$ cat src/rtl/serial_bit_tx.sv
// serial_bit_tx: frames a parallel word onto a one-bit line as
// start(0), data LSB first, stop(1), each bit held BIT_CYCLES clocks.
//
// state | meaning
// ------+--------------------------------------------------
// IDLE  | line high, ready for a new word
// START | start bit (line low)
// DATA  | data bits, LSB first, from shift_reg[0]
// STOP  | stop bit (line high); done pulses on the way out
//
// The two-bit state encoding is fully used; the default branch still
// forces IDLE so a corrupted state register cannot strand the line.
module serial_bit_tx #(
  parameter int WIDTH      = 8,
  parameter int BIT_CYCLES = 4
) (
  input  logic             clk,
  input  logic             rst,
  input  logic [WIDTH-1:0] data_in,
  input  logic             load,
  output logic             ready,
  output logic             d_out,
  output logic             busy,
  output logic             done
);

  localparam int CW = (BIT_CYCLES > 1) ? $clog2(BIT_CYCLES) : 1;
  localparam int BW = (WIDTH > 1) ? $clog2(WIDTH) : 1;
  localparam logic [CW-1:0] CNT_LAST = CW'(BIT_CYCLES - 1);
  localparam logic [BW-1:0] BIT_LAST = BW'(WIDTH - 1);

  typedef enum logic [1:0] {
    IDLE  = 2'd0,
    START = 2'd1,
    DATA  = 2'd2,
    STOP  = 2'd3
  } state_t;

  state_t           state, state_nxt;
  logic [WIDTH-1:0] shift_reg, shift_nxt, shifted;
  logic [CW-1:0]    cnt, cnt_nxt;
  logic [BW-1:0]    bit_idx, bit_nxt;
  logic             d_out_nxt, ready_nxt, busy_nxt, done_nxt;
  logic             last_cycle;

  // State and datapath registers; every output is driven from a flop.
  always_ff @(posedge clk) begin
    if (rst) begin
      state     <= IDLE;
      shift_reg <= '0;
      cnt       <= '0;
      bit_idx   <= '0;
      d_out     <= 1'b1;
      ready     <= 1'b1;
      busy      <= 1'b0;
      done      <= 1'b0;
    end else begin
      state     <= state_nxt;
      shift_reg <= shift_nxt;
      cnt       <= cnt_nxt;
      bit_idx   <= bit_nxt;
      d_out     <= d_out_nxt;
      ready     <= ready_nxt;
      busy      <= busy_nxt;
      done      <= done_nxt;
    end
  end

  // Next-state and next-output logic; outputs are computed one cycle
  // ahead so that the registered value matches the state being entered.
  always_comb begin
    state_nxt  = state;
    shift_nxt  = shift_reg;
    cnt_nxt    = cnt;
    bit_nxt    = bit_idx;
    d_out_nxt  = d_out;
    ready_nxt  = ready;
    busy_nxt   = busy;
    done_nxt   = 1'b0;
    last_cycle = (cnt == CNT_LAST);
    shifted    = shift_reg >> 1;

    case (state)
      IDLE: begin
        d_out_nxt = 1'b1;
        ready_nxt = 1'b1;
        busy_nxt  = 1'b0;
        if (load && ready) begin
          state_nxt = START;
          shift_nxt = data_in;
          cnt_nxt   = '0;
          bit_nxt   = '0;
          d_out_nxt = 1'b0;
          ready_nxt = 1'b0;
          busy_nxt  = 1'b1;
        end
      end

      START: begin
        if (last_cycle) begin
          state_nxt = DATA;
          cnt_nxt   = '0;
          d_out_nxt = shift_reg[0];
        end else begin
          cnt_nxt = cnt + 1'b1;
        end
      end

      DATA: begin
        if (last_cycle) begin
          cnt_nxt   = '0;
          shift_nxt = shifted;
          if (bit_idx == BIT_LAST) begin
            state_nxt = STOP;
            bit_nxt   = '0;
            d_out_nxt = 1'b1;
          end else begin
            bit_nxt   = bit_idx + 1'b1;
            d_out_nxt = shifted[0];
          end
        end else begin
          cnt_nxt = cnt + 1'b1;
        end
      end

      STOP: begin
        if (last_cycle) begin
          state_nxt = IDLE;
          cnt_nxt   = '0;
          d_out_nxt = 1'b1;
          ready_nxt = 1'b1;
          busy_nxt  = 1'b0;
          done_nxt  = 1'b1;
        end else begin
          cnt_nxt = cnt + 1'b1;
        end
      end

      default: begin
        state_nxt = IDLE;
        shift_nxt = '0;
        cnt_nxt   = '0;
        bit_nxt   = '0;
        d_out_nxt = 1'b1;
        ready_nxt = 1'b1;
        busy_nxt  = 1'b0;
      end
    endcase
  end

endmodule
$ cat config.mk
export PLATFORM = ihp-sg13g2
export DESIGN_NAME = serial_bit_tx
export DESIGN_NICKNAME = d
export VERILOG_FILES = /design/src/rtl/serial_bit_tx.sv
export SDC_FILE = /design/constraint.sdc
export NUM_CORES = 1
export LEC_CHECK = 0
export BUFFER_PORTS_ARGS = -buffer_cell sg13g2_buf_2
export CAP_MARGIN = 10
export CORE_MARGIN = 25
export CORE_UTILIZATION = 36
export CTS_CLUSTER_SIZE = 8
export DETAILED_ROUTE_END_ITERATION = 10
export PLACE_DENSITY = 0.53
export RECOVER_POWER = 25
export SLEW_MARGIN = 20
export SYNTH_ARGS = -nofsm -noshare
export SYNTH_HDL_FRONTEND = slang
export SYNTH_SLANG_ARGS = --single-unit
export TNS_END_PERCENT = 10
$ cat constraint.sdc
create_clock -name clk -period 1.3 [get_ports clk]
set_input_delay 0.195 -clock clk [delete_from_list [all_inputs] [get_ports clk]]
set_output_delay 0.195 -clock clk [all_outputs]
set_load 0.02 [all_outputs]
# [Word-level counts from Yosys, hierarchy flattened]
# Cells that the tools add are included.
[totals] reg_bits=19 output_inout_bits=4 word_cells=58 input_bits=11
[op_classes] n_addsub=2 eq_ne=10 reduce_logical=10 n_mux=27 n_bitwise=1
[op_table] op="$mux W8" n=2
[op_table] op="$pmux W8 S2" n=1
[op_table] op="$mux W2" n=7
[op_table] op="$ne A2 B2 Y1 const B" n=5
[op_table] op="$mux W3" n=3
[op_table] op="$mux W1" n=8
[op_table] op="$pmux W2 S4" n=1
[op_table] op="$eq A2 B2 Y1 const B" n=3
[op_table] op="$pmux W3 S2" n=1
[op_table] op="$reduce_and A3 Y1" n=2
[op_table] op="$reduce_and A5 Y1" n=1
[op_table] op="$pmux W1 S2" n=2
[op_table] op="$pmux W1 S4" n=1
[op_table] op="$pmux W2 S2" n=1
[op_table] op="$reduce_bool A2 Y1" n=2
[op_table] op="$add A3 B1 Y3 const B" n=1
[op_table] op="$eq A3 B3 Y1 const B" n=1
[op_table] op="$reduce_or A3 Y1" n=1
[op_table] op="$add A2 B1 Y2 const B" n=1
[op_table] op="$eq A2 B1 Y1 const B" n=1
[op_table] op="$logic_not A2 Y1" n=1
[op_table] op="$reduce_and A2 Y1" n=1
[op_table] op="$reduce_or A2 Y1" n=1
[op_table] op="$logic_and A1 B1 Y1" n=1
[op_table] op="$not A1 Y1" n=1

# [Depth between registers and ports, before layout]
# Gate-level depths: netlist of run 1.
[depth] ltp_word=4 ltp_mapped=6 ltp_nobuf=4

# [Worst setup path before layout of run 1]
# Ideal clock, no wire load.
[synth_timing] path_type="register -> register" from="register state[1]" to="register bit_idx[1]" t_arrival_ns=0.806 stages_incl_launch_ff=7 period_less_slack_ns=0.932 setup_slack_ns=0.368 path_buffers=2 required_ns=1.174 setup_ns=0.126 cell_sequence="dfrbpq_1 buf_8 nand3_1 a21o_1 buf_4 o21ai_1 a21oi_1"
[synth_between] elab_chain_len=3 word_cells_on_any_way=7 cone_classes="eq/ne (3); mux (1); reduce/logical (3)"
[synth_lines] item="from (decl)" line_no="39" source="state_t state, state_nxt;"
[synth_lines] item="from (signal assigned)" line_no="58" source="state <= state_nxt;"
[synth_lines] item="$eq A2 B2 Y1 / $logic_not A2 Y1 (equally long branches)" line_no="83" source="case (state)"
[synth_lines] item="$ne A2 B2 Y1 (no line) / $reduce_bool A2 Y1 (equally long branches)"
[synth_lines] item="$reduce_and A3 Y1 (no line)"
[synth_lines] item="to (signal assigned)" line_no="61" source="bit_idx <= bit_nxt;"
[synth_lines] item="to (decl)" line_no="42" source="logic [BW-1:0] bit_idx, bit_nxt;"
# Several ways; a longest one is shown, not always the timed one.
# A chain may end at the register's enable or synchronous reset.

# [Final worst setup path of run 1]
[layout_timing] from="register state[1]" to="register shift_reg[2]"
[layout_between] elab_chain_len=3 word_cells_on_any_way=7 cone_classes="eq/ne (3); mux (1); reduce/logical (3)"
[layout_lines] item="$eq A2 B2 Y1 / $logic_not A2 Y1 (equally long branches)" line_no="83"
[layout_lines] item="$ne A2 B2 Y1 (no line) / $reduce_bool A2 Y1 (equally long branches)"
[layout_lines] item="$reduce_and A3 Y1 (no line)"
[layout_lines] item="to (signal assigned)" line_no="59" source="shift_reg <= shift_nxt;"
[layout_lines] item="to (decl)" line_no="40" source="logic [WIDTH-1:0] shift_reg, shift_nxt, shifted;"
# Several ways; a longest one is shown, not always the timed one.

==> results of run 1 <==
==> routing by layer <==
metal	wire length (um)	GRT usage, %	vias up
Metal5	0	0	-
Metal1	-	-	439
Metal2	1660	8.06	339
Metal3	1310	5.38	4
Metal4	9	0	0
==> layout by cell type (no fill, tap or decap), drive strengths merged <==
master and instances:
mux2 7, xor2 1, nand3b 1, and3 1, nor2b 1, a22oi 1
nand2 6, xnor2 1, buf 26, or4 2, nand2b 1, or2 2
a21o 1, and2 2, a21oi 10, dfrbpq 19, o21ai 3, nand3 5
nor2 25, nor3 10, inv 3, tiehi 19
==> power breakdown <==
part           internal, mW  switching (mW)  total, mW
Combinational        0.0427          0.0606      0.103
Clock                 0.143           0.129      0.273
Sequential            0.832          0.0164      0.848
Total                  1.02           0.206       1.22
==> cell families after synthesis <==
kind of cell / count (synthesis) / synth area share [%]
xor+xnor: 2 / 1.63
mux: 7 / 7.12
simple gates: 56 / 26.3
compound gates: 15 / 7.93
other cells: 1 / 0.407
buf+inv: 8 / 4.37
flops: 19 / 52.2
==> worst paths after layout <==
kind	from	end	slack, ps
worst min-delay path	rst	shift_reg[7]$_SDFFE_PP0P_	160
worst max register to register	state[1]$_SDFFE_PP0P_	shift_reg[2]$_SDFFE_PP0P_	270
worst min register to register	shift_reg[7]$_SDFFE_PP0P_	shift_reg[7]$_SDFFE_PP0P_	310
worst max-delay path	state[1]$_SDFFE_PP0P_	shift_reg[2]$_SDFFE_PP0P_	270
==> worst register-to-register path: cells and delay by family (launching register included) <==
kind / cells / stage delay, ps
flip-flops: 1 / 230
AND/OR/NAND/NOR: 2 / 100
buffers and inverters: 2 / 380
multiplexers: 1 / 200
==> final cells by class <==
type | instances | area share (%)
Clock buffer | 5 | 3.46
Clock inverter | 1 | 0.260
Inverter | 2 | 0.519
Multi-Input combinational cell | 80 | 36.6
Sequential cell | 19 | 44.4
Tie cell | 19 | 6.58
Timing Repair Buffer | 21 | 8.14
==> flow_summary.toml, run 1 <==
[status]
status = "completed"

[sta]
relSlewSlack_pct = 88.1
finClkSkew_ps = 2.06
fin_crit_sh_pct = 79.3
clock.fmax_mhz = 969
tightest_slew_ps = 297
finalSetupViolations = 0
tns_ps = 0
finalMaxSlewViolations = 0
drv_fanout = 0
finalHoldWorstSlack_ps = 158
period_needed_ps = 1030
rsz0062_at_grt = "false"
final.setup.worst_slack_ps = 269
hold_viol = 0

[cells_and_area]
final_layout_size_suffix_gt1_share_pct = 10.2
multiInputGateArea_sq_um = 767
syn_to_final_growth_pct = 17.5
utilization_pct = 44.3
final_area_sq_um = 2100
nNetsFinal = 159
fillCellCount = 311
largest_reg_flops = 8
diodes = 0
ff_latch_area_sq_um = 931
instances_no_fill = 147

[power]
p_leak_nw = 167
ir_worst_vdd_mv = 4.96
p_per_area_nw_per_um2 = 584
total_power_mw = 1.22

[placed_design]
place_area_sq_um = 2020
place_congestion = 0.479
preCtsSetupSlack_ps = 263
port_buffers = 14
hpwl_um = 2320
placedCellCount = 141

[drt]
routedWlPerCell_um = 20.3
finalWirelength_um = 2990
vias_per_cell = 5.32
antenna_left = 0
drc = 0
first_pass_iters = 4
drt-initial-drc-count = 30
vias = 782

[critical_path]
r2r_cells = 5
crit_required_ps = 1370
crit_arrival_ps = 1100
crit_path_max_incr_delay_ps = 230
worstPathCellList = "buf_1 > buf_1 > mux2_1 > nor2_1 > nor3_1"
cp_slowest_cell = "dfrbpq_1"
start_kind = "flop"
crit_cells = 5
critical_path_peak_fanout = 8
critPathKind = "flop to flop"
critPathCaptureType = "flop"
critPathBufInv = 2
path_delay_family = "buffers and inverters"
cp_common_cell = "buf_1"

[floorplan]
n_tap_cell = 0
ios = 15
initial_core_util_pct = 37.7
die_y_um = 120
chipWidth_um = 120
dieArea_sq_um = 14500
core-area_sq_um = 4740
num_rows = 18

[cts]
cts_setup_buffers = 0
clk_path_buf_depth = 2
clkTransAtPathRegs_ps = 40
clock_tree.root_cell = "buf_4"
cts_buffers = 5
cts_sinks = 19
cts_tree = "built"
cts_resized = 0
clkLatencyLatePin_ps = 190
cts_hold_buf = 0
htreeDepth = 2

[yosys]
synth.most_common_cell = "nor2_1"
synth_top_cells_by_count = "25 x nor2_1, 19 x dfrbpq_1, 10 x a21oi_1, 10 x nor3_1, 7 x mux2_1"
synth.distinct_cells = 24
ys_ff_latch = 19
yosys_most_used_dff = "dfrbpq_1"
yosys.area.top_type = "dfrbpq_1"
synth.cell_area_sq_um = 1780
ys_seq_area_share_pct = 52.2
synth_top_cells_by_area = "dfrbpq_1 52%, nor2_1 10%, mux2_1 7.1%, a21oi_1 5.1%, nor3_1 5.1%"
syn_inst = 108
syn_avg_cell_area_sq_um = 16.5
synth_top_cell_area_share_pct = 52.2
ys_warn_count = 1

[global_route]
grt_pass1_wl_um = 4960
antenna_found_initial = 0
grt_overflow = 0
grt_max_degree = 9
grt_usage_pct = 3.28
grt_pass1_vias = 830

[hold_path]
min_path_cells = 2
hp-class = "input port to flop"

[flow_run]
cap_violations = 0
(Power assumes the default switching activity.)
==> inputs of run 2 (changes only) <==
- ABC_AREA: default -> 1
- clock period: 1.3 -> 0.95 ns (I/O delays scaled with it)
==> run 2 against run 1 <==
Net effect: utilization is 2.4 points higher; clock power is 41% higher; setup slack got worse by 200 ps; die area rose by 0.89%; fmax increased by 16%; critical endpoint is now bit_idx[2]$_SDFFE_PP0P_; largest power group unchanged.
==> flow_summary.toml, run 2 <==
[sta]
hold_viol = 0
drv_fanout = 0
clock.fmax_mhz = 1130
period_needed_ps = 886
rsz0062_at_grt = "true"
tightest_slew_ps = 143
relSlewSlack_pct = 94.3
finalHoldWorstSlack_ps = 142
finClkSkew_ps = 3.34
finalSetupViolations = 0
finalMaxSlewViolations = 0
fin_crit_sh_pct = 93.2

[placed_design]
port_buffers = 14
place_congestion = 0.478
place_area_sq_um = 2120
hpwl_um = 2470

[yosys]
yosys_most_used_dff = "dfrbpq_1"
ys_ff_latch = 19
synth.distinct_cells = 16
synth.most_common_cell = "nand2_1"
ys_warn_count = 1
synth_top_cells_by_count = "27 x nand2_1, 19 x dfrbpq_1, 15 x nand3_1"
syn_inst = 122
synth.cell_area_sq_um = 1810
ys_seq_area_share_pct = 51.4
synth_top_cell_area_share_pct = 51.4
yosys.area.top_type = "dfrbpq_1"
syn_avg_cell_area_sq_um = 14.8
synth_top_cells_by_area = "dfrbpq_1 51%, nand2_1 11%, nand3_1 7.5%, a21oi_1 6.0%, nor2b_1 4.5%"

[cts]
htreeDepth = 2
clkLatencyLatePin_ps = 190
cts_hold_buf = 0
clkTransAtPathRegs_ps = 40
cts_sinks = 19
cts_buffers = 5
clock_tree.root_cell = "buf_4"
clk_path_buf_depth = 2
cts_tree = "built"

[global_route]
use_metal4_pct = 0
grt_usage_pct = 3.31
grt_pass1_vias = 896
grt_overflow = 0
grt_use_metal2_pct = 8.28
antenna_found_initial = 0
use_metal3_pct = 5.31
grt_pass1_wl_um = 5150
grt-busiest-layer = "Metal2"
grt_max_degree = 9

[critical_path]
path_delay_family = "simple AND/OR/NAND/NOR gates"
cp_slowest_cell = "dfrbpq_2"
worstPathCellList = "inv_4 > nor2_2 > buf_2 > nand2_1 > nor2b_1 > nand2_2 > a21oi_1"
start_kind = "flop"
critPathKind = "flop to flop"
critPathCaptureType = "flop"
critical_path_peak_fanout = 8
crit_arrival_ps = 960
crit_path_max_incr_delay_ps = 220
crit_required_ps = 1020
critPathBufInv = 2

[floorplan]
dieArea_sq_um = 14600
num_rows = 18
core-area_sq_um = 4770
chipWidth_um = 121
initial_core_util_pct = 38.0
die_y_um = 121
n_tap_cell = 0
ios = 15

[drt]
vias = 848
wl_metal3_um = 1350
finalWirelength_um = 3140
antenna_left = 0
wl_metal2_um = 1770
wl_metal4_um = 29
drt-initial-drc-count = 27
drc = 0
routedWlPerCell_um = 18.6
vias_per_cell = 5.02
first_pass_iters = 4

[cells_and_area]
final_cell_mix = "27 x nand2_1, 19 x tiehi, 18 x dfrbpq_1"
multiInputGateArea_sq_um = 775
final_area_sq_um = 2220
final_layout_size_suffix_gt1_share_pct = 18.9
syn_to_final_growth_pct = 22.8
layout_commonest_cell = "nand2_1"
utilization_pct = 46.7
ff_latch_area_sq_um = 933
largest_reg_flops = 8
diodes = 0
fillCellCount = 312
nNetsFinal = 181

[power]
ir_worst_vdd_mv = 15.8
p_per_area_nw_per_um2 = 1190
p_leak_nw = 164

[status]
status = "completed"

[hold_path]
hp-class = "input port to flop"

[flow_run]
cap_violations = 0
## run 2: cell count changes after synthesis, sizes merged, moves of 3 or more
cell,before,now
nand3,5,15
nand2,6,33
buf,6,2
nor3,10,3
nand2b,1,4
nor2,25,6
mux2,7,0
o21ai,3,8
nor2b,1,9
inv,2,10
## run 2: worst register-to-register path, stage delays in order, from the launching register on
cell,delay (ps)
dfrbpq_2,220
inv_4,40
nor2_2,60
buf_2,130
nand2_1,100
nor2b_1,100
nand2_2,60
a21oi_1,60
## run 2: what timing repair did
action | in CTS | in global routing
endpoints found under the setup margin | 1 | 13
resized for setup | 1 | 4
setup buffers | 0 | 1
## run 2: per-stage QoR
stage	power [mW]	std cells	setup slack (ps)	setup TNS, ps
after floorplan	2.00	140	55.4	0
after global placement	2.22	162	58.3	0
after detailed placement	2.23	162	2.44	0
after CTS	2.62	168	33.1	0
after global routing	2.82	169	-26.7	-84.6
final	2.65	169	64.4	0
## run 2: final timing paths
path                                       startpoint                      end  slack [ps]  cells after the start
worst max-delay path            state[1]$_SDFFE_PP0P_  bit_idx[2]$_SDFFE_PP0P_          60                      7
worst min-delay path                              rst  bit_idx[2]$_SDFFE_PP0P_         140                      2
worst max register to register  state[1]$_SDFFE_PP0P_  bit_idx[2]$_SDFFE_PP0P_          60                      7
worst min register to register    cnt[1]$_SDFFE_PP0P_      cnt[1]$_SDFFE_PP0P_         300                      2
## run 2: cell families (layout without fill, tap and decap cells)
group                  after synthesis  in the layout  synth area share, %
other                                1             19                0.401
and+or+nand+nor                     70             70                 32.8
DFF                                 19             19                 51.4
AOI/OAI and AO/OA                   20             20                 10.0
buffers and inverters               12             41                 5.41
## run 2: layout make-up
class                           count  share of cell area (%)
Clock buffer                        5                    3.26
Clock inverter                      1                   0.245
Inverter                           10                    2.69
Multi-Input combinational cell     90                    34.8
Sequential cell                    19                    41.9
Tie cell                           19                    6.20
Timing Repair Buffer               25                    10.8
## run 2: power breakdown
group | internal, mW | switching, mW
logic | 0.348 | 0.444
clock network | 0.197 | 0.189
registers | 1.37 | 0.0944
## run 2: metal layers
layer / vias to the layer above / share of wire (%)
Metal1: 491 / -
Metal2: 351 / 56
Metal3: 6 / 43
Metal4: 0 / 0.92
Metal5: - / 0
==> inputs of run 3 (changes only) <==
- ABC_AREA: 1 -> default
==> run 3 against run 2 <==
Net effect: die area decreased by 0.88%; fmax decreased by 1.1%; non-clock buffer count increased by 4; routed wire length decreased by 3.4%; total power decreased by 36%; clock skew increased by 2.6 ps; cell area decreased by 2.0%; hold slack got worse by 38 ps; setup slack got worse by 10 ps; critical endpoint is now bit_idx[0]$_SDFFE_PP0P_; largest cell class unchanged.
==> flow_summary.toml, run 3 (synthesis gave the netlist of run 1 again) <==
[status]
status = "completed"

[cells_and_area]
final_layout_size_suffix_gt1_share_pct = 14.2
ff_latch_area_sq_um = 936
layout_commonest_cell = "nor2_1"
nNetsFinal = 167
final_cell_mix = "25 x nor2_1, 19 x tiehi, 16 x dfrbpq_1, 16 x buf_1, 12 x buf_2"
largest_reg_flops = 8
syn_to_final_growth_pct = 22.3
fillCellCount = 312
multiInputGateArea_sq_um = 769
utilization_pct = 46.1
diodes = 0

[cts]
cts_buffers = 5
cts_sinks = 19
cts_hold_buf = 0
clkTransAtPathRegs_ps = 40
clkLatencyLatePin_ps = 190
clk_path_buf_depth = 2
htreeDepth = 2
clock_tree.root_cell = "buf_4"
cts_tree = "built"

[floorplan]
ios = 15
chipWidth_um = 120
num_rows = 18
core-area_sq_um = 4740
initial_core_util_pct = 37.7
die_y_um = 120
dieArea_sq_um = 14500
n_tap_cell = 0

[critical_path]
critPathKind = "flop to flop"
worstPathCellList = "nand3_1 > a21o_2 > buf_2 > a21oi_1 > nor2_1"
crit_arrival_ps = 960
critPathBufInv = 1
start_kind = "flop"
cp_slowest_cell = "a21o_2"
critical_path_peak_fanout = 4
rrSetupSlack_ps = 50
crit_path_max_incr_delay_ps = 210
crit_required_ps = 1020
path_delay_family = "compound AO/OA/AOI/OAI gates"
critPathCaptureType = "flop"

[sta]
final.setup.worst_slack_ps = 54.2
period_needed_ps = 896
tightest_slew_ps = 180
drv_fanout = 0
finClkSkew_ps = 5.94
relSlewSlack_pct = 92.8
hold_viol = 0
tns_ps = 0
fin_crit_sh_pct = 94.3
finalSetupViolations = 0
rsz0062_at_grt = "true"
clock.fmax_mhz = 1120
finalMaxSlewViolations = 0

[drt]
drt-initial-drc-count = 40
vias_per_cell = 5.39
routedWlPerCell_um = 19.6
drc = 0
antenna_left = 0
first_pass_iters = 4
vias = 836
finalWirelength_um = 3040

[placed_design]
hpwl_um = 2420
place_congestion = 0.480
preCtsSetupSlack_ps = 35.2
port_buffers = 14

[flow_run]
cap_violations = 0

[hold_path]
hp-class = "input port to flop"

[global_route]
grt_pass1_vias = 862
grt_max_degree = 9
grt_usage_pct = 3.14
grt_pass1_wl_um = 4840
antenna_found_initial = 0
grt_overflow = 0

[power]
ir_worst_vdd_mv = 10.3
p_per_area_nw_per_um2 = 780
p_leak_nw = 163
run 3: power by group:
group	switching, mW	internal (mW)	total [mW]
sequential	0.0211	1.14	1.16
combinational	0.0884	0.0738	0.162
clock	0.181	0.196	0.378
total	0.291	1.41	1.70
run 3: metal layers:
layer	routed length, um	global-route usage, %	vias up
Metal1	-	-	455
Metal5	0	0	-
Metal3	1360	5.13	8
Metal2	1630	7.73	373
Metal4	42	0	0
run 3: layout make-up:
type                       count  area share (%)
multi-input combinational     80            35.3
inverter                       2           0.499
sequential                    19            42.9
tie                           19            6.32
timing repair buffer          29            11.4
clock buffer                   5            3.33
clock inverter                 1           0.250
run 3: worst paths after layout:
| kind | start | endpoint | cells past startpoint |
|---|---|---|---|
| worst min register to register | busy$_SDFFE_PP0P_ | busy$_SDFFE_PP0P_ | 2 |
| worst max register to register | cnt[0]$_SDFFE_PP0P_ | bit_idx[0]$_SDFFE_PP0P_ | 5 |
| worst max-delay path | cnt[0]$_SDFFE_PP0P_ | bit_idx[0]$_SDFFE_PP0P_ | 5 |
| worst min-delay path | rst | shift_reg[7]$_SDFFE_PP0P_ | 2 |
run 3: what timing repair did:
| action | 4_1_cts | 5_1_grt |
|---|---|---|
| setup buffers | 0 | 2 |
| resized for setup | 0 | 6 |
| setup endpoints to repair | 0 | 11 |
run 3: through the flow:
step	area (sq um)	total power, mW	hold WS (ps)	cells
floorplan	1910	1.27	271	126
global placement	2070	1.33	293	147
detailed placement	2070	1.33	299	147
CTS	2150	1.70	98.4	153
global route	2180	1.77	94.5	155
finish	2180	1.70	104	155
